### src/rtl/rv32i_types.sv
// rtl/rv32i_types.sv - shared RV32I types for the pipeline and the memory-access stage
package rv32i_types;

    typedef enum logic [6:0] {
        op_lui   = 7'b0110111,
        op_auipc = 7'b0010111,
        op_jal   = 7'b1101111,
        op_jalr  = 7'b1100111,
        op_br    = 7'b1100011,
        op_load  = 7'b0000011,
        op_store = 7'b0100011,
        op_imm   = 7'b0010011,
        op_reg   = 7'b0110011,
        op_csr   = 7'b1110011
    } rv32i_opcode;

    typedef enum logic [2:0] {
        lb  = 3'b000,
        lh  = 3'b001,
        lw  = 3'b010,
        lbu = 3'b100,
        lhu = 3'b101
    } load_funct3_t;

    typedef enum logic [2:0] {
        sb = 3'b000,
        sh = 3'b001,
        sw = 3'b010
    } store_funct3_t;

    typedef enum logic {
        MA_IDLE   = 1'b0,
        MA_ACCESS = 1'b1
    } ma_state_t;

    typedef struct packed {
        rv32i_opcode opcode;
        logic        load_regfile;
        logic [4:0]  rd;
    } rv32i_control_word;

endpackage

### src/rtl/mem_access_stage_load_align.sv
// rtl/mem_access_stage_load_align.sv - shifts cache read data by the byte offset and extends it
module load_align
    import rv32i_types::*;
(
    input  logic [31:0] rdata,
    input  logic [1:0]  offset,
    input  logic [2:0]  funct3,
    output logic [31:0] mdr
);

    logic [31:0] shifted;

    // Bring the addressed byte/halfword down to bit 0, then extend per funct3.
    always_comb begin
        shifted = rdata >> {offset, 3'b000};
        case (funct3)
            lb:      mdr = {{24{shifted[7]}}, shifted[7:0]};
            lbu:     mdr = {24'b0, shifted[7:0]};
            lh:      mdr = {{16{shifted[15]}}, shifted[15:0]};
            lhu:     mdr = {16'b0, shifted[15:0]};
            default: mdr = rdata;
        endcase
    end

endmodule

### src/rtl/mem_access_stage.sv
// rtl/mem_access_stage.sv - MA stage: data-cache request, miss stall, load alignment, MA/WB register
module mem_access_stage
    import rv32i_types::*;
#(
    parameter int STALL_CNT_W = 32
)
(
    input  logic                   clk,
    input  logic                   rst,
    input  rv32i_control_word      ctrl_word_in,
    input  logic [31:0]            instruction_in,
    input  logic [31:0]            PC_in,
    input  logic [31:0]            alu_in,
    input  logic [31:0]            rs2_in,
    input  logic [3:0]             mem_byte_enable_in,
    input  logic [1:0]             addr_offset_in,
    input  logic                   br_en_in,
    input  logic [31:0]            dmem_rdata,
    input  logic                   dmem_resp,
    output logic [31:0]            dmem_address,
    output logic                   dmem_read,
    output logic                   dmem_write,
    output logic [31:0]            dmem_wdata,
    output logic [3:0]             dmem_byte_enable,
    output logic                   MA_stall,
    output rv32i_control_word      ctrl_word_out,
    output logic [31:0]            instruction_out,
    output logic [31:0]            PC_out,
    output logic [31:0]            alu_out,
    output logic [31:0]            mdr_out,
    output logic [31:0]            wb_data_out,
    output logic                   br_en_out,
    output logic                   misalign_out,
    output logic [STALL_CNT_W-1:0] stall_cycles
);

    ma_state_t               state_q, state_d;
    rv32i_control_word       ctrl_q, ctrl_d;
    logic [31:0]             instr_q, instr_d;
    logic [31:0]             pc_q, pc_d;
    logic [31:0]             alu_q, alu_d;
    logic [31:0]             mdr_q, mdr_d;
    logic                    br_en_q, br_en_d;
    logic                    misalign_q, misalign_d;
    logic [STALL_CNT_W-1:0]  stall_cnt_q, stall_cnt_d;

    logic [2:0]  funct3_in;
    logic        is_load, is_store, misaligned, issue;
    logic        req, stall_raw;
    logic [31:0] aligned;

    assign funct3_in = instruction_in[14:12];
    assign is_load   = (ctrl_word_in.opcode == op_load);
    assign is_store  = (ctrl_word_in.opcode == op_store);

    // Word accesses need offset 0; halfwords may not straddle the word boundary.
    always_comb begin
        misaligned = 1'b0;
        if (is_load)
            misaligned = ((funct3_in == lw) && (addr_offset_in != 2'd0)) ||
                         (((funct3_in == lh) || (funct3_in == lhu)) && (addr_offset_in == 2'd3));
        else if (is_store)
            misaligned = ((funct3_in == sw) && (addr_offset_in != 2'd0)) ||
                         ((funct3_in == sh) && (addr_offset_in == 2'd3));
    end

    assign issue = (is_load || is_store) && !misaligned;

    load_align u_load_align (
        .rdata  (dmem_rdata),
        .offset (addr_offset_in),
        .funct3 (funct3_in),
        .mdr    (aligned)
    );

    // Request/stall FSM: a hit answered in the issue cycle never leaves IDLE.
    always_comb begin
        state_d   = state_q;
        req       = 1'b0;
        stall_raw = 1'b0;
        case (state_q)
            MA_IDLE: begin
                req       = issue;
                stall_raw = issue && !dmem_resp;
                if (issue && !dmem_resp)
                    state_d = MA_ACCESS;
            end
            MA_ACCESS: begin
                req       = 1'b1;
                stall_raw = !dmem_resp;
                if (dmem_resp)
                    state_d = MA_IDLE;
            end
            default: state_d = MA_IDLE;
        endcase
    end

    assign dmem_read        = req && is_load && !rst;
    assign dmem_write       = req && is_store && !rst;
    assign MA_stall         = stall_raw && !rst;
    assign dmem_address     = {alu_in[31:2], 2'b00};
    assign dmem_wdata       = rs2_in << {addr_offset_in, 3'b000};
    assign dmem_byte_enable = is_load ? 4'b1111 : mem_byte_enable_in;

    // MA/WB next values: capture whenever the stage is not stalled, otherwise hold.
    always_comb begin
        ctrl_d      = ctrl_q;
        instr_d     = instr_q;
        pc_d        = pc_q;
        alu_d       = alu_q;
        mdr_d       = mdr_q;
        br_en_d     = br_en_q;
        misalign_d  = misalign_q;
        stall_cnt_d = stall_cnt_q;
        if (MA_stall) begin
            if (stall_cnt_q != {STALL_CNT_W{1'b1}})
                stall_cnt_d = stall_cnt_q + STALL_CNT_W'(1);
        end else begin
            ctrl_d       = ctrl_word_in;
            instr_d      = instruction_in;
            pc_d         = PC_in;
            alu_d        = alu_in;
            br_en_d      = br_en_in;
            misalign_d   = misaligned;
            mdr_d        = (is_load && !misaligned) ? aligned : 32'b0;
            if (misaligned)
                ctrl_d.load_regfile = 1'b0;
        end
    end

    // State and MA/WB registers with synchronous reset.
    always_ff @(posedge clk) begin
        if (rst) begin
            state_q     <= MA_IDLE;
            ctrl_q      <= '0;
            instr_q     <= '0;
            pc_q        <= '0;
            alu_q       <= '0;
            mdr_q       <= '0;
            br_en_q     <= 1'b0;
            misalign_q  <= 1'b0;
            stall_cnt_q <= '0;
        end else begin
            state_q     <= state_d;
            ctrl_q      <= ctrl_d;
            instr_q     <= instr_d;
            pc_q        <= pc_d;
            alu_q       <= alu_d;
            mdr_q       <= mdr_d;
            br_en_q     <= br_en_d;
            misalign_q  <= misalign_d;
            stall_cnt_q <= stall_cnt_d;
        end
    end

    // Forwarding value: load data, slt/sltu compare bit, or the ALU result.
    always_comb begin
        wb_data_out = alu_q;
        if (ctrl_q.opcode == op_load)
            wb_data_out = mdr_q;
        else if (((ctrl_q.opcode == op_reg) || (ctrl_q.opcode == op_imm)) &&
                 ((instr_q[14:12] == 3'b010) || (instr_q[14:12] == 3'b011)))
            wb_data_out = {31'b0, br_en_q};
    end

    assign ctrl_word_out   = ctrl_q;
    assign instruction_out = instr_q;
    assign PC_out          = pc_q;
    assign alu_out         = alu_q;
    assign mdr_out         = mdr_q;
    assign br_en_out       = br_en_q;
    assign misalign_out    = misalign_q;
    assign stall_cycles    = stall_cnt_q;

endmodule

### config.mk
export PLATFORM = ihp-sg13g2
export DESIGN_NAME = mem_access_stage
export DESIGN_NICKNAME = d
export VERILOG_FILES = /design/src/rtl/rv32i_types.sv /design/src/rtl/mem_access_stage_load_align.sv /design/src/rtl/mem_access_stage.sv
export SDC_FILE = /design/constraint.sdc
export NUM_CORES = 1
export LEC_CHECK = 0
export BUFFER_PORTS_ARGS = -buffer_cell sg13g2_buf_4
export CAP_MARGIN = 20
export CORE_ASPECT_RATIO = 0.6
export CORE_MARGIN = 20
export CORE_UTILIZATION = 35
export CTS_CLUSTER_SIZE = 4
export DETAILED_ROUTE_END_ITERATION = 8
export PLACE_DENSITY_LB_ADDON = 0.15
export SYNTH_ARGS = -nofsm -noshare
export SYNTH_HDL_FRONTEND = slang
export SYNTH_SLANG_ARGS = --single-unit
### constraint.sdc
create_clock -name clk -period 3 [get_ports clk]
set_input_delay 0.15 -clock clk [delete_from_list [all_inputs] [get_ports clk]]
set_output_delay 0.15 -clock clk [all_outputs]
set_load 0.01 [all_outputs]
==> results of run 1 <==
[cell families after synthesis]
| family | synth area share [%] |
|---|---|
| and+or+nand+nor | 21.8 |
| AOI/OAI and AO/OA | 16.3 |
| buffers and inverters | 8.01 |
| DFF | 49.9 |
| muxes | 3.84 |
| other | 0.0840 |
| xor gates and xnor gates | 0.0840 |
[routing by layer]
layer / routed length [um] / vias to the layer above / GRT usage, %
Metal4: 962 / 0 / 0
Metal1: - / 5235 / -
Metal5: 0 / - / 0
Metal3: 26200 / 126 / 18.0
Metal2: 28600 / 4500 / 24.2
[Yosys cell counts, types with 2 or more instances]
| cell | instances |
|---|---|
| nand3_1 | 14 |
| nor2_1 | 36 |
| and3_1 | 3 |
| buf_2 | 31 |
| nor3_1 | 12 |
| a21oi_1 | 159 |
| nor4_1 | 6 |
| buf_1 | 83 |
| nor2b_1 | 28 |
| or2_1 | 14 |
| or3_1 | 9 |
| nand4_1 | 12 |
| a22oi_1 | 46 |
| inv_1 | 53 |
| nand3b_1 | 2 |
| a21o_1 | 5 |
| buf_4 | 9 |
| nand2_1 | 288 |
| dfrbpq_1 | 176 |
| mux2_1 | 24 |
| and4_1 | 8 |
| and2_1 | 10 |
| buf_8 | 3 |
| o21ai_1 | 75 |
| mux4_1 | 6 |
| nand2b_1 | 18 |
| a221oi_1 | 8 |
[metrics by stage]
step	setup WS, ps	area, um^2	util, %	total power, mW
after global routing	520	27900	58.6	7.45
final	769	27900	58.6	7.25
after global placement	978	24900	52.3	3.93
after CTS	679	27900	58.6	7.29
after floorplan	1550	18600	-	3.53
after detailed placement	856	24900	52.3	3.94
[report_power, final]
group	total, mW	internal [mW]	switching [mW]
registers	3.30	3.26	0.0370
clock network	3.30	2.38	0.922
logic	0.653	0.360	0.294
total	7.25	6.00	1.25
[worst max-delay path: cells and delay by family (launching register included)]
kind	cells	cell delay [ps]
flip-flops	1	200
AND/OR/NAND/NOR	4	970
buffers and inverters	4	500
AO/OA/AOI/OAI	1	120
[registers in the layout, summed over array words and instances, names as in the netlist]
name and flops:
misalign_out 1, instruction_out 32, br_en_out 1, ctrl_word_out 13, state_q 1, mdr_out 32, PC_out 32, stall_cycles 32
alu_out 32
[area by class of cell]
cell class	count	area [um^2]	area share, %
sequential	176	8620	30.9
timing repair buffer	611	8130	29.1
multi-input combinational	789	7260	26.0
clock buffer	49	2220	7.96
tie	178	1290	4.63
inverter	54	299	1.07
clock inverter	16	87.1	0.312
[worst min-delay path by stage]
stage                                      end  depth (start not counted)
2_1_floorplan           PC_out[0]$_SDFFE_PP0N_                          2
3_3_place_gp           PC_out[26]$_SDFFE_PP0N_                          2
3_5_place_dp   instruction_out[8]$_SDFFE_PP0N_                          2
4_1_cts                PC_out[29]$_SDFFE_PP0N_                          3
5_1_grt               alu_out[13]$_SDFFE_PP0N_                          3
6_report                PC_out[8]$_SDFFE_PP0N_                          2
[what timing repair did]
| item | in CTS | in global routing |
|---|---|---|
| hold buffers | 40 | 0 |
| endpoints found under the setup margin | 0 | 0 |
| hold endpoints to repair | 40 | 0 |
==> results.yml, run 1 <==
outcome:
  status: "finished, violations left"
  violations: "max-fanout violations"
clocking:
  cts_setup_buffers: 0
  htreeDepth: 5
  clock_latency_ps: 300
  cts_tree: "built"
  cts_sinks: 176
  root_buffer: "buf_16"
  cts-resized-gates: 0
  cts_buffer_depth: 3
  numCtsBuffers: 49
  path_clk_slew_ps: 20
hold_path:
  min_from: "rst"
  hp-class: "in -> reg"
drt:
  totalWireLength_um: 55800
  drt_iter0_markers: 402
  drt-vias-per-instance: 5.26
  wl_per_cell_um: 29.8
  route.detailed.drc: 0
  vias: 9861
  ant_nets: 0
  dr.pass1.iters: 5
synthesis:
  ys_warn_count: 1
  synth_cell_types: 36
  synth_top_area_share_pct: 49.9
  synth_area_leaders: "dfrbpq_1 (50%), nand2_1 (12%), a21oi_1 (8.3%), o21ai_1 (3.9%), buf_1 (3.5%)"
  synth_seq_area_share_pct: 49.9
  avgSynthCellArea_um2: 15.1
  synth-seq-cells: 176
  post_synth_instance_area_um2: 17300
  synth_top_area_cell: "dfrbpq_1"
  syn_inst: 1147
  synth_top_flop_cell: "dfrbpq_1"
timing:
  whs_ps: 31.5
  period_minus_slack_ps: 2230
  fin_setup_tns_ps: 0
  drv_fanout: 1
  fin_crit_sh_pct: 74.4
  hold_viol_final: 0
  fin_skew_ps: 9.44
  relSlewSlack_pct: 76.9
  max_freq_mhz: 448
  rsz0062_at_grt: "false"
  worst_slew_pin_slew_ps: 579
  finalSetupViolations: 0
  maxSlewViolCount: 0
layout:
  drive_gt1_share_pct: 27.5
  most-common-layout-cells: "buf_4 (458), nand2_1 (288), dfrbpq_1 (176), tiehi (176), a21oi_1 (159)"
  nets: 2042
  antennaDiodeCount: 0
  nFillCells: 2577
  instances_no_fill: 1873
  final_common_cell: "buf_4"
  areaGrowthSynthToFinish_pct: 61.5
floorplanning:
  dieHeight_um: 212
  nWellTaps: 0
  fp.dieW_um: 327
  io_pins: 461
  core_um2: 47700
  rows: 44
  die-area_um2: 69300
  initial_core_util_pct: 36.3
setup_path:
  timing.critical_path.to: "wb_data_out[5]"
  critPathMaxFanout: 8
  cp_slowest_cell: "nor3_1"
  startpoint_type: "flop"
  cp-end-kind: "output port"
  rrSetupSlack_ps: 1330
  crit_chain: "nand2_1 > or4_1 > nor3_1 > nor2_1 > buf_1 > buf_1 > a22oi_1 > inv_1 > buf_4"
  r2r_cells: 7
  critPathLaunch: "ctrl_word_out[6]$_SDFFE_PP0N_"
  crit_type: "reg -> out"
  rr_startpoint: "stall_cycles[0]$_SDFFE_PP0P_"
  max_stage_delay_ps: 400
  crit_required_ps: 2850
  r2r-end: "stall_cycles[23]$_SDFFE_PP0P_"
  cp.arrival_ps: 2080
  crit_top_cell: "buf_1"
power:
  ir_drop_uv: 8860
  power_density_nw_per_um2: 260
  power.leakage_nw: 1470
placement:
  place_hpwl_um: 47100
  placedCellCount: 1768
  io_buffers: 458
  place.gp.congestion: 0.609
grt:
  gr-total-overflow: 0
  grt_pass1_wl_um: 81100
  grt_usage_pct: 10.4
  grt_pass1_vias: 10600
  antenna_found_initial: 0
  grt_max_degree: 17
flow_run:
  drv_cap: 0
(Power assumes the default switching activity.)
==> run 2: changes to the inputs <==
--- a/config.mk
+++ b/config.mk
@@ -5,6 +5,7 @@
 export SDC_FILE = /design/constraint.sdc
 export NUM_CORES = 1
 export LEC_CHECK = 0
+export ABC_AREA = 1
 export BUFFER_PORTS_ARGS = -buffer_cell sg13g2_buf_4
 export CAP_MARGIN = 20
 export CORE_ASPECT_RATIO = 0.6
==> constraint.sdc (replaced) <==
create_clock -name clk -period 2.2 [get_ports clk]
set_input_delay 0.11 -clock clk [delete_from_list [all_inputs] [get_ports clk]]
set_output_delay 0.11 -clock clk [all_outputs]
set_load 0.01 [all_outputs]
==> results.yml, run 2 <==
setup_path:
  crit_type: "reg -> reg"
  crit_chain: "nand3_1 > nor3_2 > nand4_1 > buf_2 > nor3_2 > nand4_1 > nor3_1 > nand4_1 > nor3_2 > nand4_1 > buf_4 > buf_4 > nand2_1 > nand2_1 > nor2b_1"
  r2r_cells: 15
  rr_startpoint: "stall_cycles[2]$_SDFFE_PP0P_"
  rrSetupSlack_ps: 60
  critPathMaxFanout: 7
  cp_slowest_cell: "nand4_1"
  startpoint_type: "flop"
  crit_top_cell: "nand4_1"
  max_stage_delay_ps: 200
  r2r-end: "stall_cycles[16]$_SDFFE_PP0P_"
  cp-end-kind: "flop"
  crit_required_ps: 2380
  cp.arrival_ps: 2320
power:
  power.leakage_nw: 1410
  clockPowerShare_pct: 45.3
  ir_drop_uv: 6670
  power_frac_seq_pct: 45.2
  p_switching_mw: 1.74
  pwr-share-comb_pct: 9.5
  swShare_pct: 17.5
  power_density_nw_per_um2: 347
  p_int_mw: 8.20
timing:
  setup_ws_ps: 59.7
  relSlewSlack_pct: 79.4
  fin_crit_sh_pct: 97.3
  rsz0062_at_grt: "true"
  worst_slew_pin_slew_ps: 516
  drv_fanout: 1
  fin_setup_tns_ps: 0
  period_minus_slack_ps: 2140
  maxSlewViolCount: 0
  finalSetupViolations: 0
  fin_skew_ps: 15.8
  hold_viol_final: 0
  max_freq_mhz: 467
layout:
  final_core_util_pct: 60.9
  most-common-layout-cells: "buf_4 (461), o21ai_1 (221), inv_1 (219), tiehi (176), dfrbpq_1 (173)"
  antennaDiodeCount: 0
  final_common_cell: "buf_4"
  nets: 2185
  multi_input_area_um2: 6390
  drive_gt1_share_pct: 27.0
  seq_area_um2: 8630
  nFillCells: 2443
  areaGrowthSynthToFinish_pct: 69.8
floorplanning:
  fp.dieW_um: 324
  initial_core_util_pct: 35.9
  rows: 44
  die-area_um2: 68000
  dieHeight_um: 210
  nWellTaps: 0
  core_um2: 47100
  io_pins: 461
drt:
  dr.pass1.iters: 5
  routed-wl-metal4_um: 1350
  wl_per_cell_um: 28.6
  totalWireLength_um: 57600
  wl_metal2_um: 29900
  wl_metal3_um: 26200
  route.detailed.drc: 0
  drt-vias-per-instance: 5.25
  ant_nets: 0
  vias: 10600
  drt_iter0_markers: 451
synthesis:
  synth_cell_types: 25
  synth_seq_area_share_pct: 51.0
  synth-seq-cells: 176
  ys_top_cells_by_count: "o21ai_1 (221), inv_1 (203), dfrbpq_1 (176)"
  synth_top_area_share_pct: 51.0
  ys_warn_count: 1
  synth_most_common_cell: "o21ai_1"
  avgSynthCellArea_um2: 13.9
  synth_area_leaders: "dfrbpq_1 (51%), o21ai_1 (12%), a21oi_1 (8.6%), inv_1 (6.5%), nand2_1 (6.0%)"
  synth_top_area_cell: "dfrbpq_1"
  syn_inst: 1213
  post_synth_instance_area_um2: 16900
  synth_top_flop_cell: "dfrbpq_1"
grt:
  grt_max_degree: 17
  grt_pass1_vias: 10800
  antenna_found_initial: 0
  gr-total-overflow: 0
  grt_usage_pct: 10.8
  grt_pass1_wl_um: 82700
placement:
  place_hpwl_um: 47600
  place_ws_ps: -0.0591
  io_buffers: 458
  place.gp.congestion: 0.566
outcome:
  status: "finished, violations left"
  violations: "max-fanout violations"
clocking:
  cts_tree: "built"
  clock_latency_ps: 300
  cts_sinks: 176
  path_clk_slew_ps: 20
  root_buffer: "buf_16"
  numCtsBuffers: 49
  htreeDepth: 5
  cts_buffer_depth: 3
hold_path:
  hp-class: "in -> reg"
  min_to: "PC_out[1]$_SDFFE_PP0N_"
  whs_path_depth: 3
  min_from: "PC_in[1]"
flow_run:
  drv_cap: 0
[run 2: changes by cell type after synthesis, moves of 29 or more]
cell	change
buf_1	+29
o21ai_1	+146
nand2_1	-148
nand3_1	+55
inv_1	+150
buf_2	-30
[run 2: worst max-delay path by stage]
| stage | start | to | slack [ps] | cells after the start |
|---|---|---|---|---|
| 3_5_place_dp | stall_cycles[2]$_SDFFE_PP0P_ | stall_cycles[2]$_SDFFE_PP0P_ | -0.06 | 14 |
| 4_1_cts | stall_cycles[2]$_SDFFE_PP0P_ | stall_cycles[3]$_SDFFE_PP0P_ | 30 | 14 |
| 3_3_place_gp | stall_cycles[2]$_SDFFE_PP0P_ | stall_cycles[2]$_SDFFE_PP0P_ | 90 | 14 |
| 2_1_floorplan | stall_cycles[2]$_SDFFE_PP0P_ | stall_cycles[28]$_SDFFE_PP0P_ | 330 | 13 |
| 5_1_grt | stall_cycles[2]$_SDFFE_PP0P_ | stall_cycles[4]$_SDFFE_PP0P_ | -120 | 15 |
| 6_report | stall_cycles[2]$_SDFFE_PP0P_ | stall_cycles[16]$_SDFFE_PP0P_ | 60 | 15 |
[run 2: area by class of cell]
| type | count | area share (%) |
|---|---|---|
| clock buffers | 49 | 7.75 |
| clock inverters | 16 | 0.304 |
| inverters | 203 | 3.85 |
| multi-input cells | 719 | 22.3 |
| flip-flops and latches | 176 | 30.1 |
| tie cells | 178 | 4.50 |
| repair buffers | 675 | 31.3 |
[run 2: per-layer routing]
layer   GRT usage, %  part of all wire (%)
Metal5             0                  0.14
Metal2          25.7                    52
Metal4             0                   2.3
Metal3          18.1                    46
[run 2: repair_timing]
item,in CTS,in global routing
gates resized for setup,0,24
gates cloned,0,0
setup endpoints to repair,3,29
hold buffers,71,3
endpoints found under the hold margin,76,3
pin swaps,1,10
setup buffers,1,9
[run 2: cells by family after synthesis]
family / Yosys count / synth area share [%]
other: 2 / 0.0859
and+or+nand+nor: 310 / 15.1
xor gates and xnor gates: 5 / 0.430
DFF: 176 / 51.0
AOI/OAI and AO/OA: 404 / 21.9
buffers and inverters: 316 / 11.4
[run 2: through the flow]
step	power [mW]	instances	hold WS [ps]	area (um^2)
after floorplan	4.81	1389	169	18200
after global placement	5.36	1867	272	25000
after detailed placement	5.37	1867	275	25000
after CTS	9.98	2004	0.874	28500
after global routing	10.2	2016	5.98	28700
final	9.95	2016	27.8	28700
[run 2: critical path: cells and delay by family, from the launching register on]
family / cells / cell delay (ps)
buffers and inverters: 3 / 370
flip-flops: 1 / 190
AND/OR/NAND/NOR: 12 / 1460
[run 2: power by group through the flow]
stage / Combinational, mW / Sequential [mW] / Clock, mW
after global placement: 0.844 / 4.52 / 0
after global routing: 1.02 / 4.50 / 4.69
after floorplan: 0.280 / 4.53 / 0
final: 0.946 / 4.49 / 4.51
after detailed placement: 0.849 / 4.52 / 0
after CTS: 0.935 / 4.49 / 4.55
==> run 3: changes to the inputs <==
--- a/config.mk
+++ b/config.mk
@@ -5,7 +5,6 @@
 export SDC_FILE = /design/constraint.sdc
 export NUM_CORES = 1
 export LEC_CHECK = 0
-export ABC_AREA = 1
 export BUFFER_PORTS_ARGS = -buffer_cell sg13g2_buf_4
 export CAP_MARGIN = 20
 export CORE_ASPECT_RATIO = 0.6
==> results.yml, run 3 (synthesized netlist as in run 1, its figures left out) <==
flow_run:
  drv_cap: 0
drt:
  ant_nets: 0
  vias: 10400
  drt-vias-per-instance: 5.32
  drt_iter0_markers: 459
  wl_per_cell_um: 29.7
  route.detailed.drc: 0
  dr.pass1.iters: 4
  totalWireLength_um: 57800
setup_path:
  r2r_cells: 8
  crit_chain: "dlygate4sd3_1 > buf_4 > nor2b_2 > nand4_1 > or3_1 > a21o_1 > inv_4 > buf_1 > buf_4"
  crit_required_ps: 2090
  rrSetupSlack_ps: 430
  startpoint_type: "input port"
  cp-end-kind: "output port"
  critPathMaxFanout: 8
  crit_family: "buffers and inverters"
  cp_slowest_cell: "dlygate4sd3_1"
  rr_startpoint: "stall_cycles[0]$_SDFFE_PP0P_"
  cp.arrival_ps: 1860
  max_stage_delay_ps: 360
  crit_cells: 9
  crit_type: "in -> out"
  crit_top_cell: "buf_4"
  critPathBufInv: 5
  critPathLaunch: "ctrl_word_in[12]"
outcome:
  status: "finished, violations left"
  violations: "max-fanout violations"
timing:
  maxSlewViolCount: 0
  finalSetupViolations: 0
  relSlewSlack_pct: 74.7
  worst_slew_pin_slew_ps: 635
  period_minus_slack_ps: 1970
  fin_skew_ps: 16.2
  drv_fanout: 1
  max_freq_mhz: 507
  rsz0062_at_grt: "false"
  hold_viol_final: 0
  fin_setup_tns_ps: 0
  fin_crit_sh_pct: 89.6
  setup_ws_ps: 228
layout:
  fin_area_um2: 29100
  antennaDiodeCount: 0
  final_core_util_pct: 61.1
  drive_gt1_share_pct: 26.7
  final_common_cell: "buf_4"
  instances_no_fill: 1950
  nets: 2119
  areaGrowthSynthToFinish_pct: 68.4
  most-common-layout-cells: "buf_4 (462), nand2_1 (288), dfrbpq_1 (176), tiehi (176), a21oi_1 (159)"
clocking:
  cts_buffer_depth: 3
  numCtsBuffers: 49
  htreeDepth: 5
  clock_latency_ps: 300
  path_clk_slew_ps: 20
  cts_tree: "built"
  cts-resized-gates: 0
  root_buffer: "buf_16"
  cts_sinks: 176
floorplanning:
  die-area_um2: 69300
  initial_core_util_pct: 36.3
  core_um2: 47700
  dieHeight_um: 212
  fp.dieW_um: 327
  rows: 44
  io_pins: 461
  nWellTaps: 0
placement:
  io_buffers: 458
  placedCellCount: 1779
  place_ws_ps: 360
  place.gp.congestion: 0.606
  place_area_um2: 25100
  place_hpwl_um: 47100
hold_path:
  whs_path_depth: 3
  hp-class: "in -> reg"
  min_from: "ctrl_word_in[7]"
grt:
  gr-total-overflow: 0
  grt_usage_pct: 10.7
  grt_max_degree: 17
  antenna_found_initial: 0
  grt_pass1_vias: 11100
  grt_pass1_wl_um: 83400
power:
  pwr-share-comb_pct: 9.8
  clockPowerShare_pct: 45.2
  p_switching_mw: 1.74
  power_density_nw_per_um2: 343
  swShare_pct: 17.5
  p_int_mw: 8.24
  power_frac_seq_pct: 45.0
  power.leakage_nw: 1440
  ir_drop_uv: 10900
run 3: worst register-to-register path, delay by kind of cell, from the launching register on:
kind / cells / stage delay [ps]
DFF: 1 / 240
AOI/OAI and AO/OA: 2 / 150
and+or+nand+nor: 4 / 880
buffers and inverters: 2 / 370
run 3: path summary, 6_finish.rpt:
kind	end
hold / removal	ctrl_word_out[7]$_SDFFE_PP0N_
setup reg to reg	stall_cycles[4]$_SDFFE_PP0P_
setup / recovery	MA_stall
hold reg to reg	instruction_out[18]$_SDFFE_PP0N_
run 3: per-stage QoR:
step | power [mW] | hold slack, ps
CTS | 10.0 | 0.636
global placement | 5.36 | 284
finish | 9.99 | 22.2
floorplan | 4.81 | 220
global route | 10.3 | 9.05
detailed placement | 5.37 | 281
run 3: per-layer routing:
layer	up-vias	share of wire, %	track usage (%)	routed length [um]
Metal3	192	46	18.2	26800
Metal1	5384	-	-	-
Metal2	4789	52	25.1	29800
Metal4	0	2.2	0.0559	1250
Metal5	-	0	0	0
run 3: power groups by stage:
stage | logic, mW | clock network, mW | registers (mW)
5_1_grt | 1.05 | 4.71 | 4.50
3_3_place_gp | 0.841 | 0 | 4.52
4_1_cts | 0.967 | 4.56 | 4.49
6_report | 0.979 | 4.52 | 4.49
2_1_floorplan | 0.285 | 0 | 4.53
3_5_place_dp | 0.848 | 0 | 4.52
run 3: cell type report:
class	instances	area [um^2]
fill	2450	18600
timing repair buffer	688	9320
sequential	176	8620
multi-input combinational	789	7260
clock buffer	49	2220
tie	178	1290
inverter	54	299
clock inverter	16	87.1
run 3: timing repair:
item,CTS,global route
endpoints found under the hold margin,101,5
endpoints found under the setup margin,0,0
hold buffers,101,5
setup buffers,0,0
